--- src/rtl/block_nest_pkg.sv ---
// Shared types and constants for the begin/end/case/endcase nesting checker.
package block_nest_pkg;

  typedef enum logic [2:0] {TOK_NONE, TOK_BEGIN, TOK_CASE, TOK_END, TOK_ENDCASE} tok_t;
  typedef enum logic {KIND_BEGIN, KIND_CASE} kind_t;

  localparam logic [7:0]  ASCII_SPACE = 8'h20;
  localparam logic [63:0] KW_BEGIN    = {24'h0, "begin"};
  localparam logic [63:0] KW_CASE     = {32'h0, "case"};
  localparam logic [63:0] KW_END      = {40'h0, "end"};
  localparam logic [63:0] KW_ENDCASE  = {8'h0, "endcase"};
  localparam int unsigned NUM_KW      = 4;

  function automatic logic [7:0] to_lower(input logic [7:0] c);
    return (c >= 8'h41 && c <= 8'h5A) ? c + 8'h20 : c;
  endfunction

  function automatic logic [3:0] kw_len(input logic [1:0] k);
    case (k)
      2'd0:    return 4'd5;
      2'd1:    return 4'd4;
      2'd2:    return 4'd3;
      default: return 4'd7;
    endcase
  endfunction

  // Character p of keyword k; keyword strings are right-aligned, first char highest.
  function automatic logic [7:0] kw_char(input logic [1:0] k, input logic [3:0] p);
    logic [63:0] s;
    logic [63:0] t;
    logic [5:0]  shamt;
    logic [3:0]  len;
    case (k)
      2'd0:    s = KW_BEGIN;
      2'd1:    s = KW_CASE;
      2'd2:    s = KW_END;
      default: s = KW_ENDCASE;
    endcase
    len   = kw_len(k);
    shamt = {3'(len - 4'd1 - p), 3'b000};
    t     = s >> shamt;
    return (p < len) ? t[7:0] : 8'h00;
  endfunction

  function automatic tok_t idx2tok(input logic [1:0] k);
    case (k)
      2'd0:    return TOK_BEGIN;
      2'd1:    return TOK_CASE;
      2'd2:    return TOK_END;
      default: return TOK_ENDCASE;
    endcase
  endfunction

endpackage

--- src/rtl/nest_word_matcher.sv ---
// Space-delimited keyword matcher; emits a token combinationally on the terminating space.
module nest_word_matcher
  import block_nest_pkg::*;
(
  input  logic       clk,
  input  logic       reset,
  input  logic [7:0] in,
  input  logic       in_valid,
  output tok_t       tok,
  output logic       tok_valid
);

  logic [3:0]        pos;
  logic [NUM_KW-1:0] alive;
  logic [NUM_KW-1:0] alive_nx;
  logic [7:0]        lc;
  logic              is_space;

  always_comb begin
    lc        = to_lower(in);
    is_space  = (in == ASCII_SPACE);
    tok_valid = in_valid && is_space;
    tok       = TOK_NONE;
    alive_nx  = '0;
    for (int unsigned k = 0; k < NUM_KW; k++) begin
      if (alive[k] && pos == kw_len(2'(k)))
        tok = idx2tok(2'(k));
      alive_nx[k] = alive[k] && (pos < kw_len(2'(k))) && (lc == kw_char(2'(k), pos));
    end
  end

  always_ff @(posedge clk or negedge reset) begin
    if (!reset) begin
      pos   <= '0;
      alive <= '1;
    end else if (in_valid) begin
      if (is_space) begin
        pos   <= '0;
        alive <= '1;
      end else begin
        pos   <= (pos == 4'd8) ? 4'd8 : pos + 4'd1;
        alive <= alive_nx;
      end
    end
  end

endmodule

--- config.mk ---
export PLATFORM = asap7
export DESIGN_NAME = nest_word_matcher
export DESIGN_NICKNAME = d
export VERILOG_FILES = /design/src/rtl/block_nest_pkg.sv /design/src/rtl/nest_word_matcher.sv
export SDC_FILE = /design/constraint.sdc
export NUM_CORES = 1
export LEC_CHECK = 0
export ABC_AREA = 0
export BUFFER_PORTS_ARGS = -buffer_cell BUFx2_ASAP7_75t_R
export CORE_ASPECT_RATIO = 0.75
export CORE_UTILIZATION = 57
export CORNER = BC
export DETAILED_ROUTE_END_ITERATION = 8
export GPL_ROUTABILITY_DRIVEN = 0
export PLACE_DENSITY_LB_ADDON = 0.12
export REMOVE_ABC_BUFFERS = 1
export SETUP_SLACK_MARGIN = 30.0
export SLEW_MARGIN = 20
export SYNTH_ARGS = -nofsm -noshare
export SYNTH_HDL_FRONTEND = slang
export SYNTH_SLANG_ARGS = --single-unit
--- constraint.sdc ---
# times in ps, capacitances in fF
create_clock -name clk -period 270 [get_ports clk]
set_clock_uncertainty 15 [all_clocks]
set_input_delay 54 -clock clk [delete_from_list [all_inputs] [get_ports clk]]
set_output_delay 54 -clock clk [all_outputs]
set_load 2 [all_outputs]
==> results of run 1 <==
## repair_timing
| item | in CTS | in global routing |
|---|---|---|
| resized for setup | 7 | 1 |
| setup buffers | 6 | 2 |
| pin swaps | 3 | 2 |
| endpoints found under the setup margin | 3 | 3 |
| hold buffers | 0 | 0 |
| cloned | 0 | 0 |
## registers in the layout, summed over array words and instances (netlist names)
name,count
alive,4
pos,4
## area by class of cell
class	count	area (sq um)	area share (%)
Clock buffer	3	0.219	1.31
Inverter	21	0.977	5.85
Multi-Input combinational cell	88	8.78	52.5
Sequential cell	8	3.03	18.2
Tap cell	30	0.875	5.24
Tie cell	8	0.350	2.09
Timing Repair Buffer	29	2.48	14.8
## per-stage QoR
stage                     instance area, sq um  total power, W
after floorplan                           13.1        0.000233
after global placement                    15.6        0.000275
after detailed placement                  15.6        0.000276
after CTS                                 16.5        0.000327
after global routing                      16.7        0.000348
final                                     16.7        0.000339
## power breakdown
group | total [W] | internal, W | switching, W
Combinational | 0.000233 | 0.000118 | 0.000115
Clock | 0.0000299 | 0.0000149 | 0.0000150
Sequential | 0.0000766 | 0.0000554 | 0.0000212
Total | 0.000339 | 0.000188 | 0.000151
## how the worst max path moves through the flow
| stage | from | to |
|---|---|---|
| after global routing | in[0] | tok_valid |
| final | in[0] | tok_valid |
| after floorplan | pos[0] | alive[3] |
| after global placement | in[4] | tok_valid |
| after detailed placement | in[4] | tok_valid |
| after CTS | in[0] | tok_valid |
## worst max-delay path: stages
cell	delay, ps
BUFx3	11
OR5x1	35
OR4x2	35
OR2x6	21
INVx3	6
BUFx6f	11
## cells in the mapped netlist, drive strengths merged
cell type	count
AO21	14
MAJ	1
DFFASRHQN	8
BUF	11
NOR2	7
XNOR2	2
AND3	11
AND4	5
OR4	2
OA22	1
OA211	6
AO22	1
OR2	2
OAI21	1
TIEHI	1
NAND2	8
AND2	6
OR5	2
AO32	5
INV	21
OA21	2
OR3	10
AND5	1
AOI21	1
## cell families (layout without fill, tap and decap cells)
| logic type | after synthesis | after routing | synth area share, % |
|---|---|---|---|
| AOI/OAI and AO/OA | 31 | 31 | 23.5 |
| xor gates and xnor gates | 2 | 2 | 2.32 |
| adders and majority gates | 1 | 1 | 0.949 |
| buffers and inverters | 32 | 53 | 14.2 |
| DFF | 8 | 8 | 21.9 |
| other | 1 | 8 | 0.316 |
| and+or+nand+nor | 54 | 54 | 36.7 |
## routing by layer
metal | wire [microns] | GRT usage, %
M3 | 160 | 16.7
M6 | 0 | 0
M2 | 109 | 19.6
M5 | 9 | 2.21
M4 | 54 | 2.57
M7 | 0 | 0
==> impl_metrics.tcl, run 1 <==
set metrics [dict create \
    crit_type "in -> out" \
    tns_ps 0 \
    critPathLaunchType "primary input" \
    drv_cap 0 \
    whs_ps 9.85 \
    final_cell_mix "INVx1, BUFx3, BUFx2" \
    yosys.area.top_type_share_pct 21.9 \
    outcome "finished clean" \
    crit_arrival_ps 175 \
    r2r_end "alive[3]" \
    r2r-start "pos[1]" \
    finalSetupViolCount 0 \
    grt_use_total_pct 8.49 \
    relSlewSlack_pct 80.6 \
    n_antenna_cell 0 \
    crit_fanout 2 \
    numCtsBuffers 3 \
    grt_pass1_wl_microns 516 \
    grt_pass1_vias 1207 \
    overflow 0 \
    layout_setup_ws_ps 25.7 \
    htreeDepth 1 \
    cts.sinks 8 \
    fin_util_pct 73.5 \
    grt_max_degree 11 \
    ant_nets 0 \
    fmax_ghz 4.09 \
    n_fill_cell 127 \
    critPathCaptureType "output pin" \
    finalWirelength_microns 334 \
    tightest_slew_ps 62.0 \
    synth_cell_types 32 \
    ir_drop_v 0.00811 \
    coreArea_sq_um 22.7 \
    post-dp-hpwl_microns 245 \
    die_area_sq_um 48.2 \
    syn2layout_area_growth_pct 20.9 \
    drt_iter0_drc 24 \
    p_per_area_nw_per_um2 20300 \
    netlist_instances 129 \
    hold_viol_final 0 \
    drive_above_1_share_pct 37.6 \
    hold_class "in -> async" \
    synth_seq_area_share_pct 21.9 \
    timing.final.crit_period_ps 244 \
    io_buffers 14 \
    synth_seq_cells 8 \
    rows 15 \
    initial_utilization_pct 60.8 \
    num_vias 1362 \
    drc 0 \
    post_drt_wl_per_cell_microns 1.79 \
    place.detailed.instances 176 \
    final_common_cell "INVx1" \
    nNetsFinal 170 \
    worstPathRequired_ps 201 \
    ioPinCount 15 \
    clockBufferDepth 2 \
    drv_slew 0 \
    instances_no_fill 187 \
    rsz0062_at_grt "yes" \
    cts_tree "built" \
    via_per_inst 7.28 \
    clk-insertion-delay-late_ps 28 \
    yosys.area.top_type "DFFASRHQNx1" \
    clkTransAtPathRegs_ps 11 \
    fin_crit_sh_pct 90.5 \
    preCtsSetupSlack_ps 16.7 \
    regToRegSetupSlack_ps 54 \
    syn_area_sq_um 13.8 \
    power_leakage_nw 10.2 \
    root_buffer "BUFx2" \
    fp.dieW_microns 7.69 \
    syn_area_per_cell_sq_um 0.107 \
    first_pass_iters 2 \
    yosys_warnings 1 \
    synth_area_leaders "DFFASRHQNx1, AO21x1, AND3x1" \
    fp.dieH_microns 6.27 \
    reg2regPathDepth 7 \
]
Power figures use the tool's default switching activity.
==> run 2, diff against run 1 <==
==> constraint.sdc (replaced) <==
# times in ps, capacitances in fF
create_clock -name clk -period 270 [get_ports clk]
set_clock_uncertainty 15 [all_clocks]
set_input_delay 27 -clock clk [delete_from_list [all_inputs] [get_ports clk]]
set_output_delay 27 -clock clk [all_outputs]
set_load 2 [all_outputs]
==> run 2 against run 1 <==
Against the previous run: global-route usage is essentially flat; combinational power is 12% lower; power down 8.8%; fmax up 12%.
==> impl_metrics.tcl, run 2 (synthesis gave the netlist of run 1 again) <==
set metrics [dict create \
    postCtsSetupRepairBufs 0 \
    post_drt_wl_per_cell_microns 1.74 \
    tightest_slew_ps 61.5 \
    finalWirelength_microns 308 \
    crit_arrival_ps 176 \
    tns_ps 0 \
    nNetsFinal 160 \
    timing.final.crit_period_ps 218 \
    n_antenna_cell 0 \
    whs_ps 5.46 \
    wl_m2_microns 109 \
    critPathCaptureType "output pin" \
    grt_pass1_wl_microns 503 \
    power_leakage_nw 8.99 \
    die_area_sq_um 48.2 \
    initial_utilization_pct 60.8 \
    fin_util_pct 68.7 \
    first_pass_iters 2 \
    layout_setup_ws_ps 51.6 \
    relSlewSlack_pct 80.8 \
    rows 15 \
    via_per_inst 7.26 \
    hold_class "in -> async" \
    ir_drop_v 0.0106 \
    overflow 0 \
    hold_viol_final 0 \
    drt_iter0_drc 24 \
    fin_crit_sh_pct 80.9 \
    wl_m4_microns 50 \
    r2r_end "alive[3]" \
    regToRegSetupSlack_ps 54 \
    clk-insertion-delay-late_ps 28 \
    finalSetupViolCount 0 \
    numCtsBuffers 3 \
    clkTransAtPathRegs_ps 11 \
    ioPinCount 15 \
    grt_use_total_pct 8.44 \
    p_per_area_nw_per_um2 19800 \
    cts_resized 0 \
    syn2layout_area_growth_pct 13.1 \
    grt_max_degree 16 \
    dr_wl_m3_microns 136 \
    num_vias 1285 \
    outcome "finished clean" \
    cts.sinks 8 \
    clockBufferDepth 2 \
    worstPathRequired_ps 228 \
    cts_tree "built" \
    post-dp-hpwl_microns 233 \
    drv_slew 0 \
    fmax_ghz 4.58 \
    fp.dieH_microns 6.27 \
    final_cell_mix "INVx1, BUFx2, AO21x1" \
    critPathLaunchType "register" \
    coreArea_sq_um 22.7 \
    r2r-start "pos[0]" \
    drc 0 \
    p_total_w 0.000309 \
    preCtsSetupSlack_ps 58.7 \
    io_buffers 14 \
    rsz0062_at_grt "no" \
    htreeDepth 1 \
    largestRegisters "alive (4), pos (4)" \
    fp.dieW_microns 7.69 \
    crit_type "reg -> out" \
    grt_pass1_vias 1123 \
    drv_cap 0 \
    drive_above_1_share_pct 32.7 \
    ant_nets 0 \
    crit_fanout 15 \
    reg2regPathDepth 7 \
    root_buffer "BUFx2" \
    hold_buffers 2 \
]
run 2: changes by cell type in the layout (fill, tap and decap cells not counted):
cell / before / now
BUFx2: 13 / 19
BUFx3: 17 / 3
BUFx4f: 1 / 0
BUFx6f: 1 / 0
INVx1: 18 / 19
INVx3: 1 / 0
run 2: worst max-delay path, cell delays in order, from the launching register on:
cell,delay (ps)
DFFASRHQNx1,44
BUFx3,27
AND2x2,23
AO32x1,23
AND2x2,14
BUFx2,16
run 2: layout make-up:
type | count | area, sq um
clock buffers | 3 | 0.219
fillers | 144 | 7.12
inverters | 21 | 0.948
multi-input cells | 88 | 8.78
flip-flops and latches | 8 | 3.03
well taps | 30 | 0.875
tie cells | 8 | 0.350
repair buffers | 19 | 1.43
run 2: power by group:
| part | total [W] | switching (W) | internal, W | leakage [nW] |
|---|---|---|---|---|
| logic | 0.000204 | 0.000109 | 0.0000954 | 7.97 |
| clock network | 0.0000298 | 0.0000149 | 0.0000149 | 0.130 |
| registers | 0.0000754 | 0.0000201 | 0.0000554 | 0.899 |
| total | 0.000309 | 0.000144 | 0.000166 | 8.99 |
run 2: metal layers:
metal | track usage, % | up-vias | share of wire [%]
M7 | 0 | - | 0
M3 | 15.8 | 146 | 44
M6 | 0 | 0 | 0
M1 | - | 476 | -
M4 | 3.26 | 11 | 16
M5 | 1.54 | 0 | 3.6
M2 | 20.4 | 652 | 35
run 2: how the worst max path moves through the flow:
stage	from	endpoint	slack [ps]
after floorplan	pos[0]	alive[3]	45
after global placement	pos[0]	alive[3]	58
after detailed placement	pos[0]	alive[3]	59
after CTS	pos[1]	tok[1]	54
after global routing	pos[1]	tok[1]	47
final	pos[1]	tok[1]	52
run 2: per-stage QoR:
stage               cell area (sq um)  std cells
floorplan                        13.1        125
global placement                 15.3        172
detailed placement               15.3        172
CTS                              15.6        177
global route                     15.6        177
finish                           15.6        177
==> run 3, diff against run 2 <==
--- a/config.mk
+++ b/config.mk
@@ -5,10 +5,10 @@
 export SDC_FILE = /design/constraint.sdc
 export NUM_CORES = 1
 export LEC_CHECK = 0
-export ABC_AREA = 0
+export ABC_AREA = 1
 export BUFFER_PORTS_ARGS = -buffer_cell BUFx2_ASAP7_75t_R
 export CORE_ASPECT_RATIO = 0.75
-export CORE_UTILIZATION = 57
+export CORE_UTILIZATION = 59
 export CORNER = BC
 export DETAILED_ROUTE_END_ITERATION = 8
 export GPL_ROUTABILITY_DRIVEN = 0
==> constraint.sdc (replaced) <==
# times in ps, capacitances in fF
create_clock -name clk -period 224 [get_ports clk]
set_clock_uncertainty 15 [all_clocks]
set_input_delay 22.4 -clock clk [delete_from_list [all_inputs] [get_ports clk]]
set_output_delay 22.4 -clock clk [all_outputs]
set_load 2 [all_outputs]
==> run 3 against run 2 <==
Against the previous run: flip-flop and latch count did not move; core utilization is 4.1 points higher; register-to-register slack lost 22 ps; highest routed layer unchanged; largest power group unchanged; final area up 35%; first-iteration DRC count is 50% lower; sequential share of layout area shrank 5.0 points; final cell count is 24% higher.
==> impl_metrics.tcl, run 3 <==
set metrics [dict create \
    tightest_slew_ps 37.6 \
    p_sw_w 0.000291 \
    wl_m2_microns 127 \
    switching_share_pct 49.4 \
    tns_ps 0 \
    critical_path.top_delay_family "flip-flops" \
    finalSetupViolCount 0 \
    cts.sinks 8 \
    rsz0062_at_grt "yes" \
    synth_flop_cell "DFFASRHQNx1" \
    die_area_sq_um 56.6 \
    critPathCaptureType "output pin" \
    post-dp-hpwl_microns 275 \
    first_pass_iters 2 \
    synth_seq_area_share_pct 17.0 \
    cp_common_cell "BUFx3" \
    crit_type "reg -> out" \
    crit_chain "BUFx3 -> NAND2x2 -> NOR2x1 -> AO32x1 -> BUFx3" \
    ant_nets 0 \
    worstPathRequired_ps 187 \
    num_vias 1394 \
    power.share.sequential_pct 12.6 \
    grt_pass1_wl_microns 575 \
    nNetsFinal 199 \
    io_buffers 14 \
    crit_fanout 3 \
    post_drt_wl_per_cell_microns 1.60 \
    finalWirelength_microns 352 \
    grt_pass1_vias 1280 \
    clkTransAtPathRegs_ps 12 \
    syn2layout_area_growth_pct 18.1 \
    power_frac_comb_pct 81.3 \
    final_cell_mix "BUFx2, BUFx3, NOR2x1" \
    outcome "finished clean" \
    dr_wl_m3_microns 180 \
    syn_area_sq_um 17.9 \
    cts_tree "built" \
    timing.final.crit_period_ps 195 \
    drv_slew 0 \
    drv_cap 0 \
    netlist_instances 146 \
    p_per_area_nw_per_um2 27900 \
    synth.most_common_cell "NOR2x1" \
    synth_seq_cells 8 \
    drc 0 \
    whs_ps 0.645 \
    fp.dieH_microns 6.77 \
    fmax_ghz 5.13 \
    synthTopCellsByCount "NOR2x1, INVx1, NAND2x1" \
    synth_area_leaders "DFFASRHQNx1, NOR2x1, OAI21x1" \
    power_leakage_nw 12.3 \
    yosys.area.top_type_share_pct 17.0 \
    initial_utilization_pct 61.7 \
    clk-insertion-delay-late_ps 28 \
    synth_cell_types 30 \
    slowest_delay_ps 47 \
    yosys.area.top_type "DFFASRHQNx1" \
    ir_drop_v 0.00657 \
    grt_max_degree 12 \
    ioPinCount 15 \
    wl_m4_microns 37 \
    root_buffer "BUFx2" \
    internal_power_w 0.000298 \
    rows 17 \
    yosys_warnings 1 \
    largestRegisters "alive (4), pos (4)" \
    htreeDepth 1 \
    drt_iter0_drc 12 \
    grt_use_total_pct 8.14 \
    path_buf_inv 2 \
    hold_class "in -> async" \
    numCtsBuffers 3 \
    crit_arrival_ps 158 \
    fin_crit_sh_pct 87.0 \
    syn_area_per_cell_sq_um 0.123 \
    cp_slowest_cell "DFFASRHQNx1" \
    via_per_inst 6.34 \
    critPathLaunchType "register" \
    clockBufferDepth 2 \
    coreArea_sq_um 29.0 \
    clkPwrFrac_pct 6.2 \
    n_antenna_cell 0 \
    hold_viol_final 0 \
    relSlewSlack_pct 88.3 \
    fp.dieW_microns 8.36 \
    overflow 0 \
    async_reset_ff_share_pct 100 \
    drive_above_1_share_pct 40.9 \
]
==> run 3: final timing paths <==
kind | start | depth (start not counted) | to | slack (ps)
setup / recovery | pos[1] | 5 | tok[1] | 29
hold / removal | reset | 3 | pos[2] | 0.6
setup reg to reg | pos[1] | 8 | alive[2] | 32
hold reg to reg | alive[0] | 1 | alive[0] | 24
max in group asynchronous | reset | 3 | alive[1] | 170
min in group clk | in_valid | 4 | alive[3] | 11
==> run 3: cells by family after synthesis <==
family                 count (synthesis)  synth area share (%)
buffers and inverters                 34                  17.4
AND/OR/NAND/NOR                       68                  42.3
XOR/XNOR                               4                  3.59
AO/OA/AOI/OAI                         31                  19.6
flip-flops                             8                  17.0
other                                  1                 0.244
==> run 3: metal layers <==
metal	vias up	part of all wire (%)	track usage [%]
M1	537	-	-
M2	747	36	18.5
M3	100	51	17.3
M4	10	11	2.24
M5	0	2.0	1.24
M6	0	0	0
M7	-	0	0
==> run 3: area by class of cell <==
cell class,count,area [sq um]
Multi-Input combinational cell,103,11.8
Fill cell,157,7.87
Timing Repair Buffer,39,3.41
Sequential cell,8,3.03
Inverter,25,1.36
Tap cell,34,0.991
Tie cell,8,0.350
Clock buffer,3,0.219
==> run 3: what timing repair did <==
item	CTS	global route
setup buffers	7	11
hold buffers	3	0
endpoints found under the hold margin	9	0
gates resized for setup	5	0
endpoints found under the setup margin	5	3
pin swaps	2	3
==> run 3: power by group through the flow <==
stage / combinational (W) / clock, W / sequential, W
floorplan: 0.000263 / 0 / 0.000123
global placement: 0.000352 / 0 / 0.0000908
detailed placement: 0.000355 / 0 / 0.0000912
CTS: 0.000421 / 0.0000361 / 0.0000739
global route: 0.000495 / 0.0000377 / 0.0000749
finish: 0.000480 / 0.0000363 / 0.0000740
==> run 3: per-stage QoR <==
step	setup WS (ps)	power, W	utilization (%)	area, sq um	instances
3_3_place_gp	28.2	0.000443	65.1	18.9	196
6_report	29.0	0.000590	72.9	21.1	220
4_1_cts	29.4	0.000531	69.5	20.2	209
2_1_floorplan	9.80	0.000386	-	16.4	144
3_5_place_dp	26.3	0.000446	65.1	18.9	196
5_1_grt	24.7	0.000607	72.9	21.1	220
==> run 3: worst min-delay path, cell delays in order <==
cell and delay [ps]:
BUFx2 10, BUFx2 11, BUFx2 21
